==> config.mk <==
export PLATFORM = asap7
export DESIGN_NAME = ram_arbiter
export DESIGN_NICKNAME = d
export VERILOG_FILES = /design/src/rtl/ram_ctrl_pkg.sv /design/src/rtl/ram_rr_arb2.sv /design/src/rtl/ram_arbiter.sv
export SDC_FILE = /design/constraint.sdc
export NUM_CORES = 1
export LEC_CHECK = 0
export BUFFER_PORTS_ARGS = -buffer_cell BUFx2_ASAP7_75t_R
export CAP_MARGIN = 30
export CORE_ASPECT_RATIO = 1.1
export CORE_MARGIN = 1.2
export CORE_UTILIZATION = 50
export CORNER = BC
export DETAILED_ROUTE_END_ITERATION = 7
export GPL_ROUTABILITY_DRIVEN = 1
export PLACE_DENSITY = 0.88
export SYNTH_ARGS = -nofsm -noshare
export SYNTH_HDL_FRONTEND = slang
export SYNTH_SLANG_ARGS = --single-unit
==> constraint.sdc <==
# times in ps, capacitances in fF
create_clock -name clk -period 290 [get_ports clk]
set_input_delay 43.5 -clock clk [delete_from_list [all_inputs] [get_ports clk]]
set_output_delay 43.5 -clock clk [all_outputs]
set_load 1 [all_outputs]
==> src/rtl/ram_ctrl_pkg.sv <==
// Shared types and default sizes for the two-requester RAM access controller.
// Imported by the arbiter core and the top-level controller.
package ram_ctrl_pkg;

    localparam int MEM_WIDTH_DEF = 8;
    localparam int MEM_DEPTH_DEF = 256;

    typedef enum logic {
        ST_INIT,
        ST_RUN
    } state_t;

    typedef enum logic {
        REQ_A,
        REQ_B
    } req_id_t;

    function automatic req_id_t other_req(input req_id_t id);
        return (id == REQ_A) ? REQ_B : REQ_A;
    endfunction

endpackage

==> src/rtl/ram_rr_arb2.sv <==
// Combinational two-requester round-robin grant logic with write/read pairing:
// a write and a read to different addresses can both be granted in one cycle.
module ram_rr_arb2
    import ram_ctrl_pkg::*;
#(
    parameter int ADDR_SIZE = 8
) (
    input  logic                 en,
    input  req_id_t              ptr,
    input  logic                 a_req,
    input  logic                 a_we,
    input  logic [ADDR_SIZE-1:0] a_addr,
    input  logic                 b_req,
    input  logic                 b_we,
    input  logic [ADDR_SIZE-1:0] b_addr,
    output logic                 a_gnt,
    output logic                 b_gnt,
    output req_id_t              ptr_next
);

    logic pairable;

    // A write and a read never collide on the RAM unless they hit the same word.
    assign pairable = (a_we != b_we) && (a_addr != b_addr);

    always_comb begin
        a_gnt    = 1'b0;
        b_gnt    = 1'b0;
        ptr_next = ptr;
        if (en) begin
            if (a_req && !b_req) begin
                a_gnt    = 1'b1;
                ptr_next = REQ_B;
            end else if (b_req && !a_req) begin
                b_gnt    = 1'b1;
                ptr_next = REQ_A;
            end else if (a_req && b_req) begin
                if (pairable) begin
                    a_gnt = 1'b1;
                    b_gnt = 1'b1;
                end else begin
                    a_gnt    = (ptr == REQ_A);
                    b_gnt    = (ptr == REQ_B);
                    ptr_next = other_req(ptr);
                end
            end
        end
    end

endmodule

==> src/rtl/ram_arbiter.sv <==
// Access controller for a shared dual-port RAM: clears the memory after reset,
// then arbitrates requesters A and B onto the RAM write and read ports.
module ram_arbiter
    import ram_ctrl_pkg::*;
#(
    parameter int MEM_WIDTH = MEM_WIDTH_DEF,
    parameter int MEM_DEPTH = MEM_DEPTH_DEF,
    parameter int ADDR_SIZE = $clog2(MEM_DEPTH)
) (
    input  logic                 clk,
    input  logic                 rst,
    input  logic                 a_req,
    input  logic                 a_we,
    input  logic [ADDR_SIZE-1:0] a_addr,
    input  logic [MEM_WIDTH-1:0] a_wdata,
    output logic                 a_gnt,
    output logic                 a_rvalid,
    output logic [MEM_WIDTH-1:0] a_rdata,
    input  logic                 b_req,
    input  logic                 b_we,
    input  logic [ADDR_SIZE-1:0] b_addr,
    input  logic [MEM_WIDTH-1:0] b_wdata,
    output logic                 b_gnt,
    output logic                 b_rvalid,
    output logic [MEM_WIDTH-1:0] b_rdata,
    output logic                 init_done,
    output logic                 ram_wr_en,
    output logic [ADDR_SIZE-1:0] ram_addr_wr,
    output logic [MEM_WIDTH-1:0] ram_din,
    output logic                 ram_rd_en,
    output logic [ADDR_SIZE-1:0] ram_addr_rd,
    input  logic [MEM_WIDTH-1:0] ram_dout
);

    localparam logic [ADDR_SIZE-1:0] LAST_ADDR = ADDR_SIZE'(MEM_DEPTH - 1);

    state_t               state_reg, state_next;
    logic [ADDR_SIZE-1:0] cnt_reg, cnt_next;
    req_id_t              ptr_reg, ptr_next, arb_ptr;
    logic                 arb_en;
    logic [1:0]           gnt_vec, we_vec, rvalid_reg, rvalid_out;
    logic [MEM_WIDTH-1:0] rdata_out [2];

    assign arb_en    = (state_reg == ST_RUN) && !rst;
    assign init_done = (state_reg == ST_RUN) && !rst;

    ram_rr_arb2 #(
        .ADDR_SIZE (ADDR_SIZE)
    ) u_arb (
        .en       (arb_en),
        .ptr      (ptr_reg),
        .a_req    (a_req),
        .a_we     (a_we),
        .a_addr   (a_addr),
        .b_req    (b_req),
        .b_we     (b_we),
        .b_addr   (b_addr),
        .a_gnt    (gnt_vec[0]),
        .b_gnt    (gnt_vec[1]),
        .ptr_next (arb_ptr)
    );

    assign we_vec = {b_we, a_we};
    assign a_gnt  = gnt_vec[0];
    assign b_gnt  = gnt_vec[1];

    always_comb begin
        state_next = state_reg;
        cnt_next   = cnt_reg;
        ptr_next   = ptr_reg;
        case (state_reg)
            ST_INIT: begin
                cnt_next = cnt_reg + ADDR_SIZE'(1);
                if (cnt_reg == LAST_ADDR) begin
                    state_next = ST_RUN;
                end
            end
            ST_RUN: begin
                ptr_next = arb_ptr;
            end
            default: state_next = ST_INIT;
        endcase
    end

    always_ff @(posedge clk) begin
        if (rst) begin
            state_reg  <= ST_INIT;
            cnt_reg    <= '0;
            ptr_reg    <= REQ_A;
            rvalid_reg <= '0;
        end else begin
            state_reg  <= state_next;
            cnt_reg    <= cnt_next;
            ptr_reg    <= ptr_next;
            rvalid_reg <= gnt_vec & ~we_vec;
        end
    end

    // Read data is steered to whichever requester owns the read issued last cycle;
    // outputs are masked during reset so a read in flight never surfaces.
    for (genvar gi = 0; gi < 2; gi++) begin : g_rd_ret
        assign rvalid_out[gi] = rvalid_reg[gi] & ~rst;
        assign rdata_out[gi]  = rvalid_out[gi] ? ram_dout : '0;
    end

    assign a_rvalid = rvalid_out[0];
    assign b_rvalid = rvalid_out[1];
    assign a_rdata  = rdata_out[0];
    assign b_rdata  = rdata_out[1];

    always_comb begin
        ram_wr_en   = 1'b0;
        ram_addr_wr = '0;
        ram_din     = '0;
        ram_rd_en   = 1'b0;
        ram_addr_rd = '0;
        if (!rst) begin
            if (state_reg == ST_INIT) begin
                ram_wr_en   = 1'b1;
                ram_addr_wr = cnt_reg;
            end else begin
                if (a_gnt && a_we) begin
                    ram_wr_en   = 1'b1;
                    ram_addr_wr = a_addr;
                    ram_din     = a_wdata;
                end else if (b_gnt && b_we) begin
                    ram_wr_en   = 1'b1;
                    ram_addr_wr = b_addr;
                    ram_din     = b_wdata;
                end
                if (a_gnt && !a_we) begin
                    ram_rd_en   = 1'b1;
                    ram_addr_rd = a_addr;
                end else if (b_gnt && !b_we) begin
                    ram_rd_en   = 1'b1;
                    ram_addr_rd = b_addr;
                end
            end
        end
    end

endmodule

==> metrics.md <==
| Metric | Value |
|---|---|
| Ant diodes | `0` |
| CTS root buf | `BUFx2` |
| Placed Cells incl. Taps | `between 300 and 400` |
| Crit path kind | `flop to output port` |
| Critical Path Source | `state_reg` |
| Total Wirelength | `536 microns` |
| Die ar. | `~78 sq um` |
| Core area | `39.5 sq um` |
| Final number of hold-violating endpoints | `0` |
| Overall power | `161 uW` |
| Gpl congestion | `0.488` |
| Worst Path Required | `247 ps` |
| Total negative setup slack | `0 ps` |
| Ys Warns | `1` |
| Initial Util | `between 50% and 60%` |
| Vias in the first global route | `roughly 2,000` |
| CTS-repair resized insts | `0` |
| Non-filler cells, final | `313` |
| Vias per cell | `between 6 and 7` |
| Largest net degree at the start of global routing | `19` |
| CTS clk-pin slew, worst paths | `about 19 ps` |
| Mapped Nets | `roughly 220` |
| # hold bufs at CTS | `0` |
| R2R setup slack | `around 110 ps` |
| DR WL/cell | `around 1.7 microns` |
| Syn-to-layout area delta | `37.2%` |
| Setup Buffers After CTS | `0` |
| #FFs+latches synth | `12` |
| Count of cell types in the netlist | `29` |
| Synth Instances | `roughly 180` |
| Largest area contributor in the netlist | `DFFHQNx1` |
| Number of nets in the layout | `312` |
| Starting DRT DRC Count | `39` |
| Largest cells by area after synthesis | `DFFHQNx1 (17%), AO32x1 (14%), AND2x2 (11%)` |
| Endpoints failing setup | `0` |
| RSZ-0062 raised after global routing | `false` |
| CP endpoint kind | `output port` |
| Overflow after GRT | `0` |
| Input/output buffers | `just over 90` |
| Lkg Pwr | `around 0.019 uW` |
| M4 Wirelength | `62 microns` |
| Inserted Clock Buffers | `3` |
| Clock Sinks | `12` |
| Total track usage | `~8.6%` |
| Crit path max fanout | `18` |
| I/O pin total | `between 90 and 100` |
| Slew margin rel. | `between 70 and 80%` |
| Post-detail-place hpwl | `473 microns` |
| Final worst path period share | `a little over nine tenths` |
| Post-synthesis sequential area ratio | `approximately 17%` |
| Routed wl M3 | `~260 microns` |
| Max-capacitance violation count | `0` |
| Critical Path Sink | `ram_din[7]` |
| Skew-Pair Late Insertion Delay | `31 ps` |
| Residual DRC | `0` |
| Hold depth | `2` |
| Wl on M2 | `roughly 160 microns` |
| Largest register FFs | `8` |
| CTS tree | `done` |
| Avg Inst Size Synth | `0.117 sq um` |
| Die width | `8.55 microns` |
| Startpoint Class | `flop` |
| Measured slew at the worst slew-check pin | `73.4 ps` |
| Most common cell in the netlist | `AND2x2` |
| First-pass GRT wire length | `878 microns` |
| Worst-case clock buffer depth | `2` |
| Worst VDD drop | `about 1.4 mV` |
| Worst R2R Path Depth | `6` |
| Fin crit period | `around 280 ps` |
| Max-slew violations | `0` |
| DRT antenna net count | `0` |
| Post-synth top area share | `~17%` |
| Worst r2r src | `state_reg` |
| DR vias | `about 2,000` |
| TritonRoute pass-1 iters | `4` |
| Row count | `24` |
| Pwr Density | `between 5000 and 6000 nW/um^2` |
| Async SR Flop Fraction | `0%` |
| Netlist Area Pre-Place | `approximately 21 sq um` |
| H-tree depth | `1` |
| Min-Delay Path Class | `primary input to flop` |
| Max Fclk | `~3600 MHz` |
| Commonest cells post-synth | `AND2x2 (27), AO32x1 (25), INVx1 (21), AND3x1 (15), AOI21x1 (15)` |
| Share of cells above drive strength 1 | `between 50% and 60%` |
| Top FF cell, synth | `DFFHQNx1` |
| Clock skew | `about 1.9 ps` |
| Arrival time of the worst setup path | `around 230 ps` |
| Outcome | `completed` |
| Die height | `between 9 and 10 microns` |
| Utilization after layout | `72.1%` |
| Worst R2R End | `cnt_reg[7]` |
[report_power, final]
group	switching (uW)	internal (uW)	total, uW
registers	1.46	63.6	65.0
logic	24.9	26.1	51.0
clock network	23.2	22.2	45.4
total	49.5	112	161
[per-stage QoR]
stage / hold slack [ps] / instance area, sq um / setup WS, ps
3_5_place_dp: 49.1 / 28.2 / 33.4
3_3_place_gp: 48.4 / 28.2 / 33.9
5_1_grt: 31.9 / 28.5 / 5.38
6_report: 32.7 / 28.5 / 12.9
2_1_floorplan: 46.6 / 20.8 / 72.1
4_1_cts: 31.1 / 28.5 / 13.3
[cells by family after synthesis]
kind of cell / count (synthesis) / synth area share [%]
AO/OA/AOI/OAI: 57 / 35.8
XOR/XNOR: 12 / 9.75
flip-flops: 12 / 16.8
buffers and inverters: 32 / 9.12
AND/OR/NAND/NOR: 64 / 28.5
[worst max-delay path, stage by stage, from the launching register on]
cell	delay, ps
DFFHQNx1	47
NOR2x2	17
AND2x2	32
AND3x1	19
AO32x1	37
AO32x1	31
BUFx2	15
[routing by layer]
layer  track usage [%]  share of wire [%]
M2                15.7                 30
M3                17.3                 49
M4                4.29                 12
M5                4.72                9.1
M6                   0                  0
M7                   0                  0
[worst min path at each step]
stage | start | end
6_report | b_we | rvalid_reg[1]
3_5_place_dp | cnt_reg[4] | cnt_reg[4]
4_1_cts | b_we | rvalid_reg[1]
5_1_grt | b_we | rvalid_reg[1]
3_3_place_gp | cnt_reg[4] | cnt_reg[4]
2_1_floorplan | cnt_reg[4] | cnt_reg[4]
[layout make-up]
type | count | area, sq um
Clock buffer | 4 | 0.335
Fill cell | 233 | 11.0
Sequential cell | 12 | 3.50
Multi-Input combinational cell | 133 | 15.4
Tap cell | 48 | 1.40
Timing Repair Buffer | 95 | 6.97
Inverter | 21 | 0.919
[cells in the final DEF, fill, tap and decap left out, types with 4 or more instances in the layout]
| cell | synthesis | final |
|---|---|---|
| AO211x2 | 6 | 6 |
| XNOR2x1 | 7 | 7 |
| NAND2x1 | 4 | 4 |
| AND2x2 | 27 | 27 |
| AOI21x1 | 15 | 15 |
| AND3x1 | 15 | 15 |
| XNOR2x2 | 5 | 5 |
| BUFx2 | 7 | 95 |
| INVx1 | 21 | 21 |
| DFFHQNx1 | 12 | 12 |
| AO32x1 | 25 | 25 |
| OR3x1 | 4 | 4 |
Power figures use the tool's default switching activity.
